File: src/rtl/mbist_march_ctrl.sv
// March C- memory BIST controller: sequences one memory op per cycle over
// six March elements and checks registered read data one cycle after each read.
module mbist_march_ctrl #(
  parameter int ROW_ADDR_BITS = 4,
  parameter int COL_ADDR_BITS = 4,
  parameter int DATA_WIDTH    = 8
) (
  input  logic                     clk,
  input  logic                     rst_n,
  input  logic                     start,
  output logic                     mem_wr_en,
  output logic [ROW_ADDR_BITS-1:0] mem_row,
  output logic [COL_ADDR_BITS-1:0] mem_col,
  output logic [DATA_WIDTH-1:0]    mem_data_in,
  input  logic [DATA_WIDTH-1:0]    mem_data_out,
  output logic                     busy,
  output logic                     done,
  output logic                     fail,
  output logic [ROW_ADDR_BITS-1:0] fail_row,
  output logic [COL_ADDR_BITS-1:0] fail_col,
  output logic [2:0]               fail_elem
);

  localparam int AW = ROW_ADDR_BITS + COL_ADDR_BITS;
  localparam logic [AW-1:0] ADDR_ONE  = AW'(1);
  localparam logic [AW-1:0] ADDR_LAST = '1;

  typedef enum logic [1:0] {IDLE, RUN, DRAIN, DONE} state_t;

  state_t state;

  // elem/addr describe the op currently on the memory port; mem_wr_en is its phase
  logic [2:0]    elem;
  logic [AW-1:0] addr;

  logic [2:0]            next_elem;
  logic [AW-1:0]         next_addr;
  logic                  next_wr;
  logic [DATA_WIDTH-1:0] next_data;
  logic                  last_op;
  logic                  down;
  logic                  at_end;
  logic [DATA_WIDTH-1:0] read_exp;

  logic                     pend_valid;
  logic [DATA_WIDTH-1:0]    pend_exp;
  logic [ROW_ADDR_BITS-1:0] pend_row;
  logic [COL_ADDR_BITS-1:0] pend_col;
  logic [2:0]               pend_elem;

  always_comb begin
    next_elem = elem;
    next_addr = addr;
    next_wr   = 1'b0;
    next_data = '0;
    last_op   = 1'b0;
    down      = (elem == 3'd3) || (elem == 3'd4);
    at_end    = down ? (addr == '0) : (addr == ADDR_LAST);
    read_exp  = ((elem == 3'd2) || (elem == 3'd4)) ? '1 : '0;
    case (elem)
      3'd0: begin
        if (at_end) begin
          next_elem = 3'd1;
          next_addr = '0;
        end else begin
          next_addr = addr + ADDR_ONE;
          next_wr   = 1'b1;
        end
      end
      3'd5: begin
        if (at_end) last_op = 1'b1;
        else        next_addr = addr + ADDR_ONE;
      end
      default: begin
        // A read is always followed by the write at the same address
        if (!mem_wr_en) begin
          next_wr = 1'b1;
        end else if (at_end) begin
          next_elem = elem + 3'd1;
          next_addr = ((elem == 3'd2) || (elem == 3'd3)) ? ADDR_LAST : '0;
        end else begin
          next_addr = down ? (addr - ADDR_ONE) : (addr + ADDR_ONE);
        end
      end
    endcase
    if (next_wr && ((next_elem == 3'd1) || (next_elem == 3'd3))) next_data = '1;
  end

  always_ff @(posedge clk or negedge rst_n) begin
    if (!rst_n) begin
      state       <= IDLE;
      elem        <= '0;
      addr        <= '0;
      mem_wr_en   <= 1'b0;
      mem_row     <= '0;
      mem_col     <= '0;
      mem_data_in <= '0;
      busy        <= 1'b0;
      done        <= 1'b0;
      fail        <= 1'b0;
      fail_row    <= '0;
      fail_col    <= '0;
      fail_elem   <= '0;
      pend_valid  <= 1'b0;
      pend_exp    <= '0;
      pend_row    <= '0;
      pend_col    <= '0;
      pend_elem   <= '0;
    end else begin
      // Compare stage: mem_data_out now holds the data for the read registered last cycle
      if (pend_valid && (mem_data_out != pend_exp)) begin
        fail <= 1'b1;
        if (!fail) begin
          fail_row  <= pend_row;
          fail_col  <= pend_col;
          fail_elem <= pend_elem;
        end
      end
      pend_valid <= 1'b0;

      case (state)
        IDLE, DONE: begin
          if (start) begin
            state       <= RUN;
            busy        <= 1'b1;
            done        <= 1'b0;
            fail        <= 1'b0;
            fail_row    <= '0;
            fail_col    <= '0;
            fail_elem   <= '0;
            elem        <= '0;
            addr        <= '0;
            mem_wr_en   <= 1'b1;
            mem_row     <= '0;
            mem_col     <= '0;
            mem_data_in <= '0;
          end
        end
        RUN: begin
          pend_valid <= !mem_wr_en;
          pend_exp   <= read_exp;
          pend_row   <= mem_row;
          pend_col   <= mem_col;
          pend_elem  <= elem;
          if (last_op) begin
            state       <= DRAIN;
            mem_wr_en   <= 1'b0;
            mem_row     <= '0;
            mem_col     <= '0;
            mem_data_in <= '0;
          end else begin
            elem                <= next_elem;
            addr                <= next_addr;
            mem_wr_en           <= next_wr;
            {mem_row, mem_col}  <= next_addr;
            mem_data_in         <= next_data;
          end
        end
        DRAIN: begin
          state <= DONE;
          busy  <= 1'b0;
          done  <= 1'b1;
        end
        default: state <= IDLE;
      endcase
    end
  end

endmodule

File: config.mk
export PLATFORM = asap7
export DESIGN_NAME = mbist_march_ctrl
export DESIGN_NICKNAME = d
export VERILOG_FILES = /design/src/rtl/mbist_march_ctrl.sv
export SDC_FILE = /design/constraint.sdc
export NUM_CORES = 1
export LEC_CHECK = 0
export ABC_AREA = 1
export BUFFER_PORTS_ARGS = -buffer_cell BUFx2_ASAP7_75t_R
export CAP_MARGIN = 20
export CORE_MARGIN = 2
export CORE_UTILIZATION = 50
export CORNER = TC
export DETAILED_ROUTE_END_ITERATION = 7
export HOLD_SLACK_MARGIN = 5.0
export PLACE_DENSITY_LB_ADDON = 0.12
export SLEW_MARGIN = 20
export SYNTH_ARGS = -nofsm -noshare
export SYNTH_HDL_FRONTEND = slang
export SYNTH_SLANG_ARGS = --single-unit
File: constraint.sdc
# times in ps, capacitances in fF
create_clock -name clk -period 759 [get_ports clk]
set_input_delay 75.9 -clock clk [delete_from_list [all_inputs] [get_ports clk]]
set_output_delay 75.9 -clock clk [all_outputs]
set_load 2 [all_outputs]
Word level (Yosys, flattened, before mapping):

Index checks and enable logic that the tools add are counted.

* input bits: 11
* word-level logic and storage cells: 109
* flip-flop bits (word level): 64

* equality and inequality tests: 14
* reduce and logical (&&, ||, !) cells: 17
* mux-type cells: 57
* $add $sub $neg: 3

Operators by type and width (number)
* 8-bit 2-to-1 mux: 11
* 8-bit case mux with 2 select lines: 3
* 4-bit 2-to-1 mux: 11
* 3-bit 2-to-1 mux: 9
* 4-bit case mux with 2 select lines: 2
* 1-bit 2-to-1 mux: 12
* 3-bit case mux with 2 select lines: 2
* 3-bit by 2-bit equality test with 1-bit output (second input constant): 3
* 8-bit by 1-bit adder with 8-bit output (second input constant): 1
* 8-bit equality test (second input constant): 1
* 8-bit logical NOT: 1
* 8-bit != test: 1
* 1-bit case mux with 2 select lines: 4
* 8-bit by 1-bit subtractor with 8-bit output (second input constant): 1
* 3-bit equality test (second input constant): 2
* 2-bit != test (second input constant): 3
* 2-bit case mux with 3 select lines: 1
* 2-bit AND reduction: 3
* 2-bit equality test (second input constant): 2
* 1-bit logical OR: 4
* 2-bit 2-to-1 mux: 2
* 2-bit nonzero test: 2
* 3-bit by 1-bit adder with 3-bit output (second input constant): 1
* 3-bit by 1-bit equality test with 1-bit output (second input constant): 1
* other kinds (7): 8

Longest topological paths before layout:

Gate-level depths: netlist of the first run.

* word-level depth: 12
* depth in mapped cells: 12
* mapped depth without buffers: 10

Worst setup path before layout of the first run:

OpenSTA, ideal clock, no wires.

* path type: flip-flop to flip-flop
* from: register addr[0]
* to: register addr[0]
* data arrival time: 323.3 ps
* stages on the path, launching flop included: 11
* setup slack: 409.0 ps
* path buffers: 0
* clock period less this slack: 350.0 ps
* cells stage by stage: DFFASRHQNx1 NAND2x1 NOR2x1 NAND2x1 NOR2x2 NOR2x2 NOR2x2 NOR2x2 INVx2 AO21x1 OAI21x1

* word-level cells in the longest chain between the ends: 7

RTL lines
* from (decl): RTL line 34 `logic [AW-1:0] addr;`
* from (signal assigned): RTL line 153 `addr <= next_addr;`
* 8-bit by 1-bit adder with 8-bit output (tied with other cells): RTL line 66, 72, 82
* 8-bit 2-to-1 mux or 1-bit 2-to-1 mux (tied branches): RTL line 82, 58
* 8-bit 2-to-1 mux: RTL line 78 `end else if (at_end) begin`
* 8-bit 2-to-1 mux: RTL line 76 `if (!mem_wr_en) begin`
* 8-bit case mux with 2 select lines: RTL line 60 `case (elem)`
* 8-bit 2-to-1 mux: RTL line 145 `if (last_op) begin`
* 8-bit case mux with 2 select lines: RTL line 121 `case (state)`

Parallel ways exist; a longest one is shown, timed or not. The select of a mux whose other input is x is not followed.
A chain may end at the register's enable or synchronous reset.

Final worst setup path of the first run:

* from: register state[1]
* to: register addr[5]

* word-level cells in the longest chain between the ends: 4

RTL lines
* from (decl): RTL line 30 `state_t state;`
* from (signal assigned): RTL line 91 `state <= IDLE;`
* from (signal assigned): RTL line 124 `state <= RUN;`
* from (signal assigned): RTL line 146 `state <= DRAIN;`
* 2-bit equality test or 2-bit logical NOT (tied branches): RTL line 121
* 2-bit OR reduction: RTL line 121
* 2-bit != test (no source line) or 2-bit nonzero test (tied branches)
* 3-bit AND reduction (no source line)

Parallel ways exist; a longest one is shown, timed or not.

==> results_dict.tcl, run 1 <==
set metrics [dict create \
    power_uw 98.8 \
    r2r_cells 8 \
    cts_tree "done" \
    fill_cells 531 \
    clockBufferDepth 2 \
    switchingPower_uw 30.6 \
    root_buffer "BUFx2" \
    final_max_slew_viol_count 0 \
    tightest_slew_ps 137 \
    grt_start_max_net_pins 51 \
    synth.distinct_cells 31 \
    critPathMaxStageDelay_ps 74 \
    cts_resized 0 \
    syn_inst 369 \
    rows 35 \
    max_freq_mhz 2220 \
    path_max_fanout 15 \
    post-route-period-util_pct 59.2 \
    postRouteAntennaNets 0 \
    start_kind "register" \
    htreeDepth 2 \
    clkSlewWorstSetupHoldPaths_ps 49 \
    leakagePower_uw 0.0520 \
    grtUsageTotal_pct 5.84 \
    path_common_cell "NOR2x1" \
    synth_seq_area_share_pct 38.9 \
    clock_sinks 50 \
    start_util_pct 52.8 \
    synth_area_per_cell_um2 0.132 \
    hp-class "in2async" \
    gr-total-overflow 0 \
    synth_warnings 1 \
    post_route_cells_drive_above_1_share_pct 22.1 \
    gp_congestion 0.550 \
    fin_skew_ps 7.04 \
    io_buffer_count 41 \
    hold_viol 0 \
    top_level_ports 42 \
    area_growth_pct 13.2 \
    critical_path_arrival_ps 488 \
    register_area_um2 19.0 \
    firstDrtPassIters 3 \
    cp_cell_sequence "INVx1 -> NOR2x1 -> BUFx3 -> NOR2x1 -> AND2x2 -> NOR2x2 -> INVx2 -> OAI22x1" \
    finalSetupTns_ps 0 \
    grt_first_pass_wirelength_um 1500 \
    reg2reg_to "addr[5]" \
    report.final.setup_viol 0 \
    rsz0062_at_grt "false" \
    drt_wl_total_um 919 \
    drt_iter0_drc 56 \
    ctsHoldBuffers 0 \
    cts_setup_buffers 0 \
    vias_per_cell 6.24 \
    die-width_um 13.9 \
    die_area_um2 193 \
    cap_violations 0 \
    required_ps 797 \
    r2r-start "state[1]" \
    crit_slowest_cell "DFFASRHQNx1" \
    relSlewSlack_pct 57.1 \
    drt-wirelength-per-cell_um 1.78 \
    crit_type "reg2reg" \
    multiInputGateArea_um2 25.2 \
    p_sw_share_pct 31.0 \
    antennaDiodeCount 0 \
    core-area_um2 92.4 \
    cts_made_buffers 5 \
    clk-insertion-delay-late_ps 59 \
    end_kind "register" \
    ir_drop_v 0.000701 \
    vias 3224 \
    chipHeight_um 13.9 \
    seqPwrFrac_pct 58.4 \
    ys_seq_elements 50 \
    outcome "complete, no violations" \
    dp_hpwl_um 752 \
    nets 457 \
    p_comb_share_pct 5.9 \
    power.density_nw_per_um2 1790 \
    clkPwrFrac_pct 35.7 \
    min_period_ps 450 \
    drc 0 \
    reg2reg_slack_ps 309 \
    intPower_uw 68.1 \
    grt_pass1_vias 2979 \
    final_cell_mix "DFFASRHQNx1, TIEHIx1, INVx1" \
    netlist_area_um2 48.8 \
]
-- stage by stage --
stage	std cells	hold WS, ps	setup WS, ps	area, um2	util [%]
after global routing	517	17.6	285	55.2	59.8
after floorplan	418	54.7	409	50.9	-
after global placement	506	57.6	324	53.9	58.4
after CTS	514	24.4	312	54.6	59.1
final	517	20.8	309	55.2	59.8
after detailed placement	506	57.5	319	53.9	58.4
-- worst max-delay path by stage --
stage / slack [ps] / start / end / depth (start not counted)
finish: 309 / state[1] / addr[5] / 8
CTS: 312 / state[1] / addr[5] / 8
global route: 285 / state[1] / addr[5] / 8
global placement: 324 / state[1] / addr[5] / 8
detailed placement: 319 / state[1] / addr[5] / 8
floorplan: 409 / addr[0] / addr[0] / 10
-- Yosys cell counts --
cell,count,share of area (%)
OAI21x1,27,6.5
INVx3,1,0.15
NOR2x1,37,6.6
OA22x2,1,0.30
TIEHIx1,1,0.090
BUFx12f,1,0.54
OR4x1,2,0.42
INVx1,48,4.3
NAND2x1,32,5.7
BUFx4f,1,0.24
OR3x1,13,2.3
AOI22x1,3,0.90
NAND2x2,6,1.8
AOI21x1,28,6.7
AO21x1,39,7.0
XOR2x2,9,3.0
OA21x2,6,1.3
NOR2x2,7,2.1
OR2x2,1,0.18
INVx2,3,0.36
NAND3x1,4,1.3
AND4x1,2,0.42
BUFx2,18,2.7
INVx6,1,0.24
AND3x1,5,0.90
AO22x1,1,0.27
DFFASRHQNx1,50,39
AND2x2,11,2.0
OAI22x1,7,2.1
BUFx6f,1,0.30
BUFx3,3,0.54
-- layer usage --
metal | routed length, um | global-route usage (%) | vias to the layer above
M7 | 0 | 0 | -
M3 | 473 | 12.2 | 136
M5 | 32 | 1.60 | 2
M1 | - | - | 1286
M6 | 0 | 0 | 0
M4 | 56 | 1.38 | 36
M2 | 356 | 13.1 | 1764
-- area by class of cell --
| type | count | area share (%) |
|---|---|---|
| clock buffer | 5 | 0.660 |
| clock inverter | 3 | 0.449 |
| inverter | 53 | 4.46 |
| multi-input combinational | 241 | 45.7 |
| sequential | 50 | 34.3 |
| tap | 70 | 3.70 |
| tie | 50 | 3.96 |
| timing repair buffer | 45 | 6.76 |
-- power by group through the flow --
stage / sequential [uW] / combinational, uW / clock [uW]
2_1_floorplan: 60.0 / 2.04 / 0
5_1_grt: 57.7 / 6.23 / 37.7
6_report: 57.7 / 5.79 / 35.2
3_5_place_dp: 60.1 / 4.69 / 0
3_3_place_gp: 60.1 / 4.67 / 0
4_1_cts: 57.8 / 4.69 / 35.3
-- flip-flops by register name, indices dropped and copies added (netlist names) --
register	count
addr	8
busy	1
done	1
elem	3
fail	1
fail_col	4
fail_elem	3
fail_row	4
mem_col	4
mem_data_in	1
mem_row	4
mem_wr_en	1
pend_col	4
pend_elem	3
pend_exp	1
pend_row	4
pend_valid	1
state	2
-- kinds of logic after synthesis --
kind of cell,after synthesis,synth area share (%)
AND/OR/NAND/NOR,120,23.8
AO/OA/AOI/OAI,112,25.0
buffers and inverters,77,9.35
other,1,0.0897
flip-flops,50,38.9
XOR/XNOR,9,2.96
-- worst max-delay path, delay by kind of cell, from the launching register on --
family / cells / cell delay [ps]
buf+inv: 3 / 113
flops: 1 / 74
compound gates: 1 / 24
simple gates: 4 / 208
Note: power is estimated with default switching activity, not from simulation.
==> run 2, diff against run 1 <==
==> constraint.sdc (replaced) <==
# times in ps, capacitances in fF
create_clock -name clk -period 450 [get_ports clk]
set_input_delay 45 -clock clk [delete_from_list [all_inputs] [get_ports clk]]
set_output_delay 45 -clock clk [all_outputs]
set_load 2 [all_outputs]
==> run 2 against run 1 <==
Effect of this change:
- critical path depth is 2 higher
- critical endpoint is now elem[0]
- critical path type unchanged
- power rose by 78%
- global-route usage rose by 0.29 points
- largest cell class unchanged
- worst hold slack got worse by 12 ps
==> results_dict.tcl, run 2 (synthesis results as in run 1) <==
set metrics [dict create \
    outcome "complete, no violations" \
    grt_first_pass_wirelength_um 1560 \
    path_max_fanout 10 \
    post_route_cells_drive_above_1_share_pct 23.0 \
    clock_sinks 50 \
    whs_endpoint "fail_row[2]" \
    r2r_cells 10 \
    chipHeight_um 13.9 \
    min_period_ps 421 \
    required_ps 489 \
    max_freq_mhz 2380 \
    r2r-start "elem[2]" \
    vias_per_cell 6.49 \
    cts_resized 0 \
    register_area_um2 19.0 \
    post-route-period-util_pct 93.5 \
    power.density_nw_per_um2 3160 \
    cts_made_buffers 5 \
    die_area_um2 193 \
    post-route-util_pct 60.4 \
    cts_tree "done" \
    clk-insertion-delay-late_ps 59 \
    grt_pass1_vias 3054 \
    hp-class "in2reg" \
    vias 3390 \
    gp_congestion 0.546 \
    antennaDiodeCount 0 \
    regMostFlops "addr" \
    hp-start "start" \
    end_kind "register" \
    root_buffer "BUFx2" \
    final_cell_mix "DFFASRHQNx1, TIEHIx1, BUFx2" \
    ir_drop_v 0.00128 \
    finalSetupTns_ps 0 \
    largest_register_ffs 8 \
    io_buffer_count 41 \
    relSlewSlack_pct 66.5 \
    holdPathStages 3 \
    final_cell_area_um2 55.8 \
    seqPwrFrac_pct 55.3 \
    fill_cells 514 \
    dp_hpwl_um 771 \
    drc 0 \
    crit_type "reg2reg" \
    drt-wirelength-per-cell_um 1.86 \
    htreeDepth 2 \
    clkSlewWorstSetupHoldPaths_ps 49 \
    rsz0062_at_grt "false" \
    nets 462 \
    drt_iter0_drc 101 \
    p_sw_share_pct 29.6 \
    core-area_um2 92.4 \
    area_growth_pct 14.3 \
    gr-total-overflow 0 \
    report.final.setup_viol 0 \
    tightest_slew_ps 107 \
    grt_start_max_net_pins 51 \
    p_comb_share_pct 5.7 \
    start_kind "register" \
    drt_wl_total_um 971 \
    clkPwrFrac_pct 39.0 \
    cap_violations 0 \
    fin_skew_ps 6.44 \
    postRouteAntennaNets 0 \
    firstDrtPassIters 3 \
    intPower_uw 124 \
    clockBufferDepth 2 \
    reg2reg_to "elem[0]" \
    leakagePower_uw 0.0530 \
    rows 35 \
    grtUsageTotal_pct 6.13 \
    die-width_um 13.9 \
    final_max_slew_viol_count 0 \
    critical_path_arrival_ps 460 \
    dpl_cell_area_um2 54.2 \
    reg2reg_slack_ps 29 \
    top_level_ports 42 \
    multiInputGateArea_um2 25.2 \
    start_util_pct 52.8 \
    hold_viol 0 \
    switchingPower_uw 52.1 \
]
-- run 2: cell count changes in the layout (fill, tap and decap cells not counted), sizes merged --
cell / change
INV: -1
BUF: +6
-- run 2: area by class of cell --
| type | count | share of cell area, % |
|---|---|---|
| timing repair buffer | 50 | 7.42 |
| tie | 50 | 3.92 |
| clock inverter | 2 | 0.340 |
| multi-input combinational | 241 | 45.2 |
| clock buffer | 6 | 1.02 |
| inverter | 53 | 4.42 |
| sequential | 50 | 34.0 |
| tap | 70 | 3.66 |
-- run 2: worst max-delay path by stage --
| stage | from | depth (start not counted) | endpoint | slack (ps) |
|---|---|---|---|---|
| CTS | elem[2] | 10 | elem[0] | 34 |
| finish | elem[2] | 10 | elem[0] | 29 |
| global route | elem[2] | 10 | elem[0] | 17 |
| floorplan | addr[0] | 10 | addr[0] | 100 |
| global placement | elem[2] | 10 | mem_col[2] | 48 |
| detailed placement | elem[2] | 10 | mem_row[2] | 41 |
-- run 2: layer usage --
layer / wire length, um / vias to the layer above / GRT usage (%)
M7: 0 / - / 0
M6: 0 / 0 / 0
M5: 39 / 0 / 1.77
M4: 73 / 40 / 1.34
M3: 496 / 192 / 13.2
M2: 361 / 1862 / 13.4
M1: - / 1296 / -
-- run 2: per-stage QoR --
step           worst slack (ps)  hold slack (ps)  instances  total power (uW)
2_1_floorplan               100             23.8        418               105
3_3_place_gp               47.8             56.9        509               109
3_5_place_dp               41.1             58.6        509               109
4_1_cts                    33.8             7.81        518               175
5_1_grt                    17.4             5.34        522               182
6_report                   29.5             8.71        522               176
-- run 2: power groups by stage --
stage | clock (uW) | combinational (uW) | sequential, uW
after floorplan | 0 | 3.42 | 101
after global placement | 0 | 7.94 | 101
after detailed placement | 0 | 7.92 | 101
after CTS | 69.7 | 8.06 | 97.5
after global routing | 73.6 | 10.8 | 97.4
final | 68.5 | 10.1 | 97.4
-- run 2: timing repair --
item	CTS	global route
hold buffers	1	2
setup buffers	0	0
endpoints found under the hold margin	1	7
setup endpoints to repair	0	0
-- run 2: worst max-delay path, stage by stage, from the launching register on --
cell and delay (ps):
DFFASRHQNx1 101, INVx6 25, NOR2x2 19, OAI21x1 49, NOR2x2 29, NOR2x2 31
NOR2x2 28, NOR2x2 25, NOR2x2 21, BUFx3 44, OAI21x1 20
